`src/rtl/msk_aes_share_loader_if.sv`:
```
// Handshake and data bundle between the masked word stream, the share loader
// and the round-based AES core.
interface msk_aes_share_loader_if #(
  parameter int d = 2,
  parameter int W = 32
);
  logic               in_valid;
  logic               in_ready;
  logic [W*d-1:0]     in_data;
  logic               in_last;
  logic               err;
  logic               aes_valid;
  logic               aes_ready;
  logic [128*d-1:0]   sh_plaintext;
  logic [128*d-1:0]   sh_key;
  logic               busy;

  modport master (
    output in_valid, in_data, in_last, aes_ready,
    input  in_ready, err, aes_valid, sh_plaintext, sh_key, busy
  );

  modport slave (
    input  in_valid, in_data, in_last, aes_ready,
    output in_ready, err, aes_valid, sh_plaintext, sh_key, busy
  );
endinterface

```
`src/rtl/msk_aes_share_loader.sv`:
```
// Assembles a stream of masked W-bit words (plaintext then key, MS word first)
// into full d-share sharings and hands them to the AES core via valid/ready.
module msk_aes_share_loader #(
  parameter int d = 2,
  parameter int W = 32
) (
  input  logic                    clk,
  input  logic                    rst,
  msk_aes_share_loader_if.slave   bus
);

  localparam int NW    = 128 / W;
  localparam int NSLOT = 2 * NW;
  localparam int CW    = $clog2(NSLOT);
  localparam int SW    = W * d;
  localparam logic [CW-1:0] LAST_CNT = CW'(NSLOT - 1);

  typedef enum logic {
    ST_LOAD = 1'b0,
    ST_FULL = 1'b1
  } state_t;

  state_t          state_reg, state_next;
  logic [CW-1:0]   cnt_reg, cnt_next;
  logic            err_reg, err_next;
  logic            accept;
  logic            final_slot;

  assign accept     = (state_reg == ST_LOAD) && bus.in_valid;
  assign final_slot = (cnt_reg == LAST_CNT);

  always_ff @(posedge clk) begin
    if (rst) begin
      state_reg <= ST_LOAD;
      cnt_reg   <= '0;
      err_reg   <= 1'b0;
    end else begin
      state_reg <= state_next;
      cnt_reg   <= cnt_next;
      err_reg   <= err_next;
    end
  end

  always_comb begin
    state_next = state_reg;
    cnt_next   = cnt_reg;
    err_next   = 1'b0;
    case (state_reg)
      ST_LOAD: begin
        if (accept) begin
          // in_last must coincide exactly with the final key word
          if (bus.in_last != final_slot) begin
            err_next = 1'b1;
            cnt_next = '0;
          end else if (final_slot) begin
            cnt_next   = '0;
            state_next = ST_FULL;
          end else begin
            cnt_next = cnt_reg + CW'(1);
          end
        end
      end
      ST_FULL: begin
        if (bus.aes_ready) begin
          state_next = ST_LOAD;
        end
      end
      default: begin
        state_next = ST_LOAD;
        cnt_next   = '0;
      end
    endcase
  end

  // One storage slot per word position; shares are copied verbatim so no
  // bit of any share is ever combined with another share of the same bit.
  genvar gi;
  generate
    for (gi = 0; gi < NW; gi++) begin : g_slot
      localparam int HI = (128 - W * gi) * d - 1;
      logic [SW-1:0] pt_w_reg;
      logic [SW-1:0] key_w_reg;

      always_ff @(posedge clk) begin
        if (accept && (cnt_reg == CW'(gi))) begin
          pt_w_reg <= bus.in_data;
        end
        if (accept && (cnt_reg == CW'(NW + gi))) begin
          key_w_reg <= bus.in_data;
        end
      end

      assign bus.sh_plaintext[HI -: SW] = pt_w_reg;
      assign bus.sh_key[HI -: SW]       = key_w_reg;
    end
  endgenerate

  assign bus.in_ready  = (state_reg == ST_LOAD);
  assign bus.aes_valid = (state_reg == ST_FULL);
  assign bus.err       = err_reg;
  assign bus.busy      = (cnt_reg != '0) || (state_reg == ST_FULL);

endmodule
```
`src/flat_wrapper.sv`:
```
// flat-port wrapper written by rule: the top's interface ports become plain ports
module msk_aes_share_loader_flat 
#(
  parameter int d = 2,
  parameter int W = 32
)
  (clk, rst, bus_in_valid, bus_in_data, bus_in_last, bus_aes_ready, bus_in_ready, bus_err, bus_aes_valid, bus_sh_plaintext, bus_sh_key, bus_busy);
  msk_aes_share_loader_if #(.d(d), .W(W)) bus_i ();
  input  logic clk;
  input  logic rst;
  input wire logic [$bits(bus_i.in_valid)-1:0] bus_in_valid;
  input wire logic [$bits(bus_i.in_data)-1:0] bus_in_data;
  input wire logic [$bits(bus_i.in_last)-1:0] bus_in_last;
  input wire logic [$bits(bus_i.aes_ready)-1:0] bus_aes_ready;
  output wire logic [$bits(bus_i.in_ready)-1:0] bus_in_ready;
  output wire logic [$bits(bus_i.err)-1:0] bus_err;
  output wire logic [$bits(bus_i.aes_valid)-1:0] bus_aes_valid;
  output wire logic [$bits(bus_i.sh_plaintext)-1:0] bus_sh_plaintext;
  output wire logic [$bits(bus_i.sh_key)-1:0] bus_sh_key;
  output wire logic [$bits(bus_i.busy)-1:0] bus_busy;
  assign bus_i.in_valid = bus_in_valid;
  assign bus_i.in_data = bus_in_data;
  assign bus_i.in_last = bus_in_last;
  assign bus_i.aes_ready = bus_aes_ready;
  assign bus_in_ready = bus_i.in_ready;
  assign bus_err = bus_i.err;
  assign bus_aes_valid = bus_i.aes_valid;
  assign bus_sh_plaintext = bus_i.sh_plaintext;
  assign bus_sh_key = bus_i.sh_key;
  assign bus_busy = bus_i.busy;
  msk_aes_share_loader #(.d(d), .W(W)) u_core (.clk(clk), .rst(rst), .bus(bus_i));
endmodule
```
`config.mk`:
```
export PLATFORM = ihp-sg13g2
export DESIGN_NAME = msk_aes_share_loader_flat
export DESIGN_NICKNAME = d
export VERILOG_FILES = /design/src/rtl/msk_aes_share_loader_if.sv /design/src/rtl/msk_aes_share_loader.sv /design/src/flat_wrapper.sv
export SDC_FILE = /design/constraint.sdc
export NUM_CORES = 1
export LEC_CHECK = 0
export BUFFER_PORTS_ARGS = -buffer_cell sg13g2_buf_2
export CAP_MARGIN = 10
export CELL_PAD_IN_SITES_DETAIL_PLACEMENT = 1
export CELL_PAD_IN_SITES_GLOBAL_PLACEMENT = 2
export CORE_ASPECT_RATIO = 0.8
export CORE_MARGIN = 20
export CORE_UTILIZATION = 32
export DETAILED_ROUTE_END_ITERATION = 8
export GPL_TIMING_DRIVEN = 0
export PLACE_DENSITY = 0.7
export SYNTH_ARGS = -nofsm -noshare
export SYNTH_HDL_FRONTEND = slang
export SYNTH_SLANG_ARGS = --single-unit
```
`constraint.sdc`:
```
create_clock -name clk -period 2.7 [get_ports clk]
set_input_delay 0.54 -clock clk [delete_from_list [all_inputs] [get_ports clk]]
set_output_delay 0.54 -clock clk [all_outputs]
set_load 0.03 [all_outputs]
```
==> results_dict.tcl, run 1 <==
set metrics [dict create \
    rsz0062_at_grt "false" \
    cp_max_fo 8 \
    cts.sinks 517 \
    rows 80 \
    syn_inst 1191 \
    timing.final.crit_share_pct 86.6 \
    drv_slew 0 \
    grt_max_degree 17 \
    yosys.cell_types.count 27 \
    drc 0 \
    antenna_left 0 \
    p_clk_share_pct 35.6 \
    initial_core_util_pct 32.3 \
    die_x_um 422 \
    gp_congestion 0.539 \
    synth_comb_area_leader "multiplexers" \
    layout.cells.most_common "buf_2" \
    placed_area_um2 46100 \
    crit_type "register to register" \
    yosysSeqAreaShare_pct 68.0 \
    syn_area_per_cell_um2 31.3 \
    antenna_found_initial 0 \
    finalHoldViolCount 0 \
    ys.warnings.count 1 \
    fmax_mhz 428 \
    port_buffers 518 \
    fanout_violations 1 \
    yosys_register_bits 517 \
    finalSetupTns_ns 0 \
    fillers 7124 \
    cts_resized 0 \
    first_pass_iters 5 \
    ios 585 \
    diodes 0 \
    setup_violations 0 \
    tightest_slew_ns 0.767 \
    maxCapViolCount 0 \
    dp_hpwl_um 81600 \
    grt_use_total_pct 8.86 \
    swShare_pct 19.4 \
    grt_pass1_vias 14000 \
    die_h_um 345 \
    grt_pass1_wl_um 137000 \
    stdcell_area_um2 50600 \
    cts_tree "built" \
    skew_ns 0.00669 \
    failed_checks "max-fanout violations" \
    hold_path_class "register to register" \
    switching_power_w 0.00420 \
    yosys-mux-area-fraction_pct 24.9 \
    postCtsSetupBuffers 0 \
    cts.htree.levels 4 \
    crit_required_ns 2.91 \
    p_per_area_nw_per_um2 429 \
    drt_iter0_markers 397 \
    mostFrequentLayoutCells "buf_2 (520), dfrbpq_1 (517), tiehi (517)" \
    viasPerCell 5.17 \
    worstPathArrival_ns 2.55 \
    core_um2 115000 \
    overflow 0 \
    cp-end-kind "register" \
    power_frac_comb_pct 10.6 \
    dr_total_vias 12300 \
    intPower_w 0.0175 \
    syn_to_final_growth_pct 35.7 \
    cts_max_path_buffers 3 \
    peakVddDrop_mv 5.11 \
    clk_latency_ns 0.33 \
    routedWlPerCell_um 42.6 \
    drt_wl_total_um 102000 \
    power_leakage_nw 4280 \
    tapCellCount 0 \
    start_kind "register" \
    synth_xor_area_share_pct 0.0390 \
    synthSimpleGateAreaFrac_pct 0.760 \
    final_nets 2437 \
    ctsHoldBuffers 0 \
    finalPower_w 0.0217 \
    cts_root_buffer "buf_16" \
    pwr-share-seq_pct 53.8 \
    die_area_um2 146000 \
    cts_buffers 82 \
    path_clk_slew_ns 0.03 \
    drive_above_1_share_pct 28.8 \
    status "finished with violations" \
    synth_compound_area_share_pct 0.180 \
    max_slew_margin_pct 69.4 \
    fin_crit_ns 2.34 \
    synth_area_um2 37300 \
]
==> metrics by stage <==
step / setup slack, ns / hold WS (ns) / cells / utilization (%)
3_3_place_gp: 1.19 / 0.308 / 2225 / 39.7
2_1_floorplan: 1.41 / 0.366 / 1707 / -
4_1_cts: 0.287 / 0.318 / 2382 / 43.9
5_1_grt: 0.185 / 0.321 / 2382 / 43.9
6_report: 0.362 / 0.314 / 2382 / 43.9
3_5_place_dp: -0.00374 / 0.309 / 2284 / 40.0
==> per-layer routing <==
layer	vias up	GRT usage [%]	share of wire [%]	routed length, um
Metal2	5841	22.7	58	58600
Metal4	0	0.204	1.2	1170
Metal3	63	13.5	41	41700
Metal1	6414	-	-	-
Metal5	-	0	0	0
==> cell type report <==
class                   count  area, um2  share of cell area (%)
plain buffers             127       2250                    4.46
repair buffers            577       5130                    10.1
inverters                   3       16.3                  0.0323
multi-input cells         543       9650                    19.1
clock buffers              98       4420                    8.75
flip-flops and latches    517      25300                    50.1
tie cells                 517       3750                    7.42
==> power groups by stage <==
stage | Sequential, W | Clock [W] | Combinational, W
global placement | 0.0117 | 0 | 0.00229
detailed placement | 0.0117 | 0 | 0.00232
CTS | 0.0117 | 0.00783 | 0.00233
finish | 0.0117 | 0.00772 | 0.00230
floorplan | 0.0124 | 0 | 0.000613
global route | 0.0117 | 0.00812 | 0.00244
==> worst max-delay path, cell delays in order, from the launching register on <==
cell and delay [ns]:
dfrbpq_1 0.23, nand2b_2 0.16, buf_8 0.09, buf_1 0.15
nor3_2 0.15, buf_8 0.12, buf_1 0.58, buf_16 0.22
buf_1 0.28, mux2_1 0.24
==> worst paths after layout <==
path / startpoint / to / slack, ns / depth (start not counted)
min reg2reg: u_core.g_slot[3].key_w_reg[61]$_DFFE_PP_ / u_core.g_slot[3].key_w_reg[61]$_DFFE_PP_ / 0.31 / 1
min: u_core.g_slot[3].key_w_reg[61]$_DFFE_PP_ / u_core.g_slot[3].key_w_reg[61]$_DFFE_PP_ / 0.31 / 1
max reg2reg: u_core.bus.aes_valid$_SDFF_PP0_ / u_core.g_slot[0].key_w_reg[10]$_DFFE_PP_ / 0.36 / 9
max: u_core.bus.aes_valid$_SDFF_PP0_ / u_core.g_slot[0].key_w_reg[10]$_DFFE_PP_ / 0.36 / 9
==> Yosys cell counts <==
cell type,n,area (um2)
inv_1,3,16.3
mux2_1,512,9290
or4_1,3,43.5
tiehi,1,7.26
a21o_1,1,12.7
buf_4,3,43.5
or3_1,1,12.7
nand3_1,1,9.07
o21ai_1,2,18.1
nand3b_1,1,12.7
buf_8,38,896
nor3_2,4,65.3
nor2_1,1,7.26
nand2_2,1,10.9
nor2_2,3,32.7
buf_16,18,816
a21oi_1,4,36.3
xor2_1,1,14.5
nand2b_1,2,18.1
nor4_2,1,21.8
buf_1,66,479
buf_2,2,18.1
nand2b_2,1,14.5
nor3_1,2,18.1
nand2_1,1,7.26
dfrbpq_1,517,25300
nor2b_1,1,9.07
==> cells by family after synthesis <==
group,after synthesis
other,1
multiplexers,512
AND/OR/NAND/NOR,23
buffers and inverters,130
XOR/XNOR,1
flip-flops,517
AO/OA/AOI/OAI,7
(Power assumes the default switching activity.)
==> inputs of run 2 (changes only) <==
CORE_ASPECT_RATIO = default   (was 0.8)
==> results_dict.tcl, run 2 (same netlist as run 1, synthesis figures left out) <==
set metrics [dict create \
    drt_iter0_markers 415 \
    stdcell_count 2382 \
    setup_violations 0 \
    antenna_found_initial 0 \
    cts.sinks 517 \
    final_nets 2437 \
    maxCapViolCount 0 \
    hold_path_class "register to register" \
    viasPerCell 5.11 \
    syn_to_final_growth_pct 35.7 \
    power_leakage_nw 4240 \
    cts_max_path_buffers 3 \
    fanout_violations 1 \
    wl_metal2_um 52300 \
    cts_root_buffer "buf_16" \
    die_h_um 381 \
    grt_max_degree 17 \
    ctsHoldBuffers 0 \
    min_from "u_core.g_slot[2].pt_w_reg[2]$_DFFE_PP_" \
    routed-wl-metal3_um 46600 \
    layout.cells.most_common "buf_2" \
    grt_pass1_wl_um 136000 \
    cts.htree.levels 4 \
    max_slew_margin_pct 69.9 \
    peakVddDrop_mv 5.21 \
    dr_total_vias 12200 \
    path_clk_slew_ns 0.03 \
    rows 89 \
    worstPathArrival_ns 2.55 \
    wl_metal4_um 301 \
    routedWlPerCell_um 41.7 \
    placed_area_um2 46100 \
    final_util_pct 44.1 \
    tapCellCount 0 \
    status "finished with violations" \
    initial_core_util_pct 32.5 \
    finalHoldViolCount 0 \
    gp_congestion 0.580 \
    finalSetupTns_ns 0 \
    crit_start "u_core.bus.aes_valid$_SDFF_PP0_" \
    tightest_slew_ns 0.754 \
    place_inst 2284 \
    fmax_mhz 427 \
    p_per_area_nw_per_um2 428 \
    cts_resized 0 \
    postCtsSetupBuffers 0 \
    clk_latency_ns 0.34 \
    crit_required_ns 2.91 \
    port_buffers 518 \
    grt_use_total_pct 8.72 \
    cts_tree "built" \
    core_um2 115000 \
    dp_hpwl_um 80200 \
    drive_above_1_share_pct 28.8 \
    cts_buffers 82 \
    mostFrequentLayoutCells "buf_2 (520), dfrbpq_1 (517), tiehi (517)" \
    start_kind "register" \
    crit_type "register to register" \
    drc 0 \
    die_area_um2 145000 \
    timing.final.crit_share_pct 86.7 \
    failed_checks "max-fanout violations" \
    ios 585 \
    stdcell_area_um2 50600 \
    grt_pass1_vias 14100 \
    die_x_um 381 \
    skew_ns 0.00760 \
    cp-end-kind "register" \
    timing.rr.start "u_core.bus.aes_valid$_SDFF_PP0_" \
    drv_slew 0 \
    fin_crit_ns 2.34 \
    drt_wl_total_um 99200 \
    cp_max_fo 8 \
    diodes 0 \
    antenna_left 0 \
    rsz0062_at_grt "false" \
    overflow 0 \
    reg2reg_slack_ns 0.36 \
    first_pass_iters 4 \
]
==> run 2: cell counts in the layout (fill, tap and decap cells not counted) <==
No cell type changed its count.
==> run 2: worst max-delay path, stage by stage (launching register included) <==
cell and delay, ns:
dfrbpq_1 0.23, nand2b_2 0.16, buf_8 0.09, buf_1 0.16, nor3_2 0.15, buf_8 0.12, buf_1 0.57, buf_16 0.22
buf_1 0.28, mux2_1 0.23
==> run 2: path summary, 6_finish.rpt <==
kind                                                    to  cells after the start
hold / removal      u_core.g_slot[2].pt_w_reg[2]$_DFFE_PP_                      1
setup / recovery  u_core.g_slot[0].key_w_reg[22]$_DFFE_PP_                      9
hold reg to reg     u_core.g_slot[2].pt_w_reg[2]$_DFFE_PP_                      1
setup reg to reg  u_core.g_slot[0].key_w_reg[22]$_DFFE_PP_                      9
==> run 2: power breakdown <==
part           switching, W  total (W)  internal, W
Combinational       0.00144    0.00229     0.000852
Sequential         0.000292     0.0117       0.0114
Clock               0.00247    0.00771      0.00524
==> run 2: layer usage <==
| metal | share of wire (%) | track usage (%) | vias up |
|---|---|---|---|
| Metal2 | 53 | 20.4 | 5709 |
| Metal1 | - | - | 6431 |
| Metal3 | 47 | 15.0 | 38 |
| Metal5 | 0 | 0 | - |
| Metal4 | 0.30 | 0 | 0 |
==> run 2: stage by stage <==
stage	setup slack [ns]	total power (W)	hold slack, ns
floorplan	1.41	0.0130	0.366
global placement	1.20	0.0140	0.308
detailed placement	-0.00962	0.0141	0.309
CTS	0.230	0.0218	0.318
global route	0.133	0.0223	0.322
finish	0.358	0.0217	0.314
==> run 2: layout make-up <==
class                      count  area, um2
timing repair buffer         577       5130
fill                        7105      64100
clock buffer                  98       4420
tie                          517       3750
sequential                   517      25300
multi-input combinational    543       9650
buffer                       127       2250
inverter                       3       16.3
==> inputs of run 3 (changes only) <==
CORE_MARGIN = default   (was 20)
CORE_UTILIZATION = 42   (was 32)
PLACE_DENSITY = 0.88   (was 0.7)
==> results_dict.tcl, run 3 (same netlist as run 1, synthesis figures left out) <==
set metrics [dict create \
    hold_path_end "u_core.g_slot[0].key_w_reg[33]$_DFFE_PP_" \
    cts.sinks 517 \
    finalSetupTns_ns 0 \
    cp-end-kind "register" \
    cts_tree "built" \
    dp_hpwl_um 75200 \
    routed-wl-metal3_um 41700 \
    gp_congestion 0.605 \
    grt_pass1_wl_um 132000 \
    reg2reg_slack_ns 0.43 \
    p_per_area_nw_per_um2 427 \
    switching_power_w 0.00414 \
    drt_iter0_markers 544 \
    initial_core_util_pct 42.5 \
    drv_slew 0 \
    clk_latency_ns 0.33 \
    mostFrequentLayoutCells "buf_2 (520), dfrbpq_1 (517), tiehi (517)" \
    grt_use_total_pct 10.9 \
    max_slew_margin_pct 71.4 \
    final_nets 2437 \
    dr_total_vias 12500 \
    crit_chain "nand2b_2 -> buf_8 -> buf_1 -> nor3_2 -> buf_8 -> buf_1 -> buf_16 -> buf_1 -> mux2_1" \
    cp.buffers_inverters 6 \
    syn_to_final_growth_pct 35.7 \
    wl_metal2_um 51300 \
    min_from "u_core.g_slot[0].key_w_reg[33]$_DFFE_PP_" \
    cts_buffers 82 \
    critPathMaxStageDelay_ns 0.51 \
    routedWlPerCell_um 39.5 \
    dr.max_layer_used "Metal4" \
    die_h_um 333 \
    p_clk_share_pct 35.4 \
    maxCapViolCount 0 \
    viasPerCell 5.26 \
    die_x_um 333 \
    layout.cells.most_common "buf_2" \
    timing.final.crit_share_pct 84.0 \
    tightest_slew_ns 0.718 \
    diodes 0 \
    ctsHoldBuffers 0 \
    tapCellCount 0 \
    fanout_violations 1 \
    antenna_found_initial 0 \
    intPower_w 0.0175 \
    worst_path_dominant_cell_family "buffers and inverters" \
    core_um2 87600 \
    path_clk_slew_ns 0.02 \
    finalHoldViolCount 0 \
    status "finished with violations" \
    die_area_um2 111000 \
    drc 0 \
    ios 585 \
    fillers 5031 \
    skew_ns 0.00656 \
    drive_above_1_share_pct 28.8 \
    grt_pass1_vias 14100 \
    reg2reg_to "u_core.g_slot[1].pt_w_reg[46]$_DFFE_PP_" \
    cts_root_buffer "buf_16" \
    timing.rr.start "u_core.bus.aes_valid$_SDFF_PP0_" \
    cp_max_fo 8 \
    cts_max_path_buffers 3 \
    setup_violations 0 \
    port_buffers 518 \
    crit_slowest_cell "buf_1" \
    fmax_mhz 441 \
    power_leakage_nw 2530 \
    antenna_left 0 \
    final_util_pct 57.7 \
    cts.htree.levels 4 \
    failed_checks "max-fanout violations" \
    hold_path_class "register to register" \
    min_path_cells 1 \
    peakVddDrop_mv 6.43 \
    crit_required_ns 2.91 \
    start_kind "register" \
    r2r_cells 9 \
    wl_metal4_um 1040 \
    worstPathArrival_ns 2.47 \
    first_pass_iters 4 \
    rows 78 \
    grt_max_degree 17 \
    cp_common_cell "buf_1" \
    rsz0062_at_grt "false" \
    drt_wl_total_um 94000 \
    pwr-share-seq_pct 54.0 \
    postCtsSetupBuffers 0 \
    overflow 0 \
    swShare_pct 19.2 \
    fin_crit_ns 2.27 \
    power_frac_comb_pct 10.6 \
    crit_type "register to register" \
    cts_resized 0 \
]
## run 3: cell counts in the layout (fill, tap and decap cells not counted)
No cell type changed its count.
## run 3: power by group through the flow
stage          registers [W]  clock network [W]  logic, W
6_report              0.0117            0.00765   0.00228
5_1_grt               0.0117            0.00796   0.00241
4_1_cts               0.0117            0.00769   0.00229
3_5_place_dp          0.0117                  0   0.00228
3_3_place_gp          0.0117                  0   0.00224
2_1_floorplan         0.0124                  0  0.000613
## run 3: worst register-to-register path: stages, from the launching register on
cell and delay (ns):
dfrbpq_1 0.23, nand2b_2 0.16, buf_8 0.09, buf_1 0.14
nor3_2 0.14, buf_8 0.12, buf_1 0.51, buf_16 0.22
buf_1 0.30, mux2_1 0.24
## run 3: per-layer routing
metal   vias to the layer above  track usage [%]
Metal5                        -                0
Metal4                        0           0.0726
Metal3                      101             17.2
Metal2                     6001             27.1
Metal1                     6423                -
## run 3: metrics by stage
stage	setup WS (ns)	power [W]	cell area, um2	cells	hold slack, ns
6_report	0.431	0.0216	50600	2382	0.313
5_1_grt	0.259	0.0221	50600	2382	0.321
4_1_cts	0.380	0.0217	50600	2382	0.318
3_5_place_dp	0.0897	0.0140	46100	2284	0.309
3_3_place_gp	1.22	0.0140	45700	2225	0.307
2_1_floorplan	1.41	0.0130	41000	1707	0.366
## run 3: worst max path at each step
stage / startpoint / endpoint / slack (ns) / cells after the start
finish: u_core.bus.aes_valid$_SDFF_PP0_ / u_core.g_slot[1].pt_w_reg[46]$_DFFE_PP_ / 0.43 / 9
global route: u_core.bus.aes_valid$_SDFF_PP0_ / u_core.g_slot[1].pt_w_reg[50]$_DFFE_PP_ / 0.26 / 9
CTS: u_core.bus.aes_valid$_SDFF_PP0_ / u_core.g_slot[1].pt_w_reg[41]$_DFFE_PP_ / 0.38 / 9
detailed placement: bus_in_valid / u_core.g_slot[1].pt_w_reg[41]$_DFFE_PP_ / 0.09 / 10
global placement: bus_in_valid / u_core.g_slot[2].pt_w_reg[24]$_DFFE_PP_ / 1.22 / 7
floorplan: bus_in_valid / u_core.g_slot[1].pt_w_reg[10]$_DFFE_PP_ / 1.41 / 6
## run 3: cell type report
| cell class | instances | area [um2] | share of cell area [%] |
|---|---|---|---|
| tie cells | 517 | 3750 | 7.42 |
| multi-input cells | 543 | 9650 | 19.1 |
| plain buffers | 127 | 2250 | 4.46 |
| inverters | 3 | 16.3 | 0.0323 |
| repair buffers | 577 | 5130 | 10.1 |
| clock buffers | 98 | 4420 | 8.75 |
| flip-flops and latches | 517 | 25300 | 50.1 |
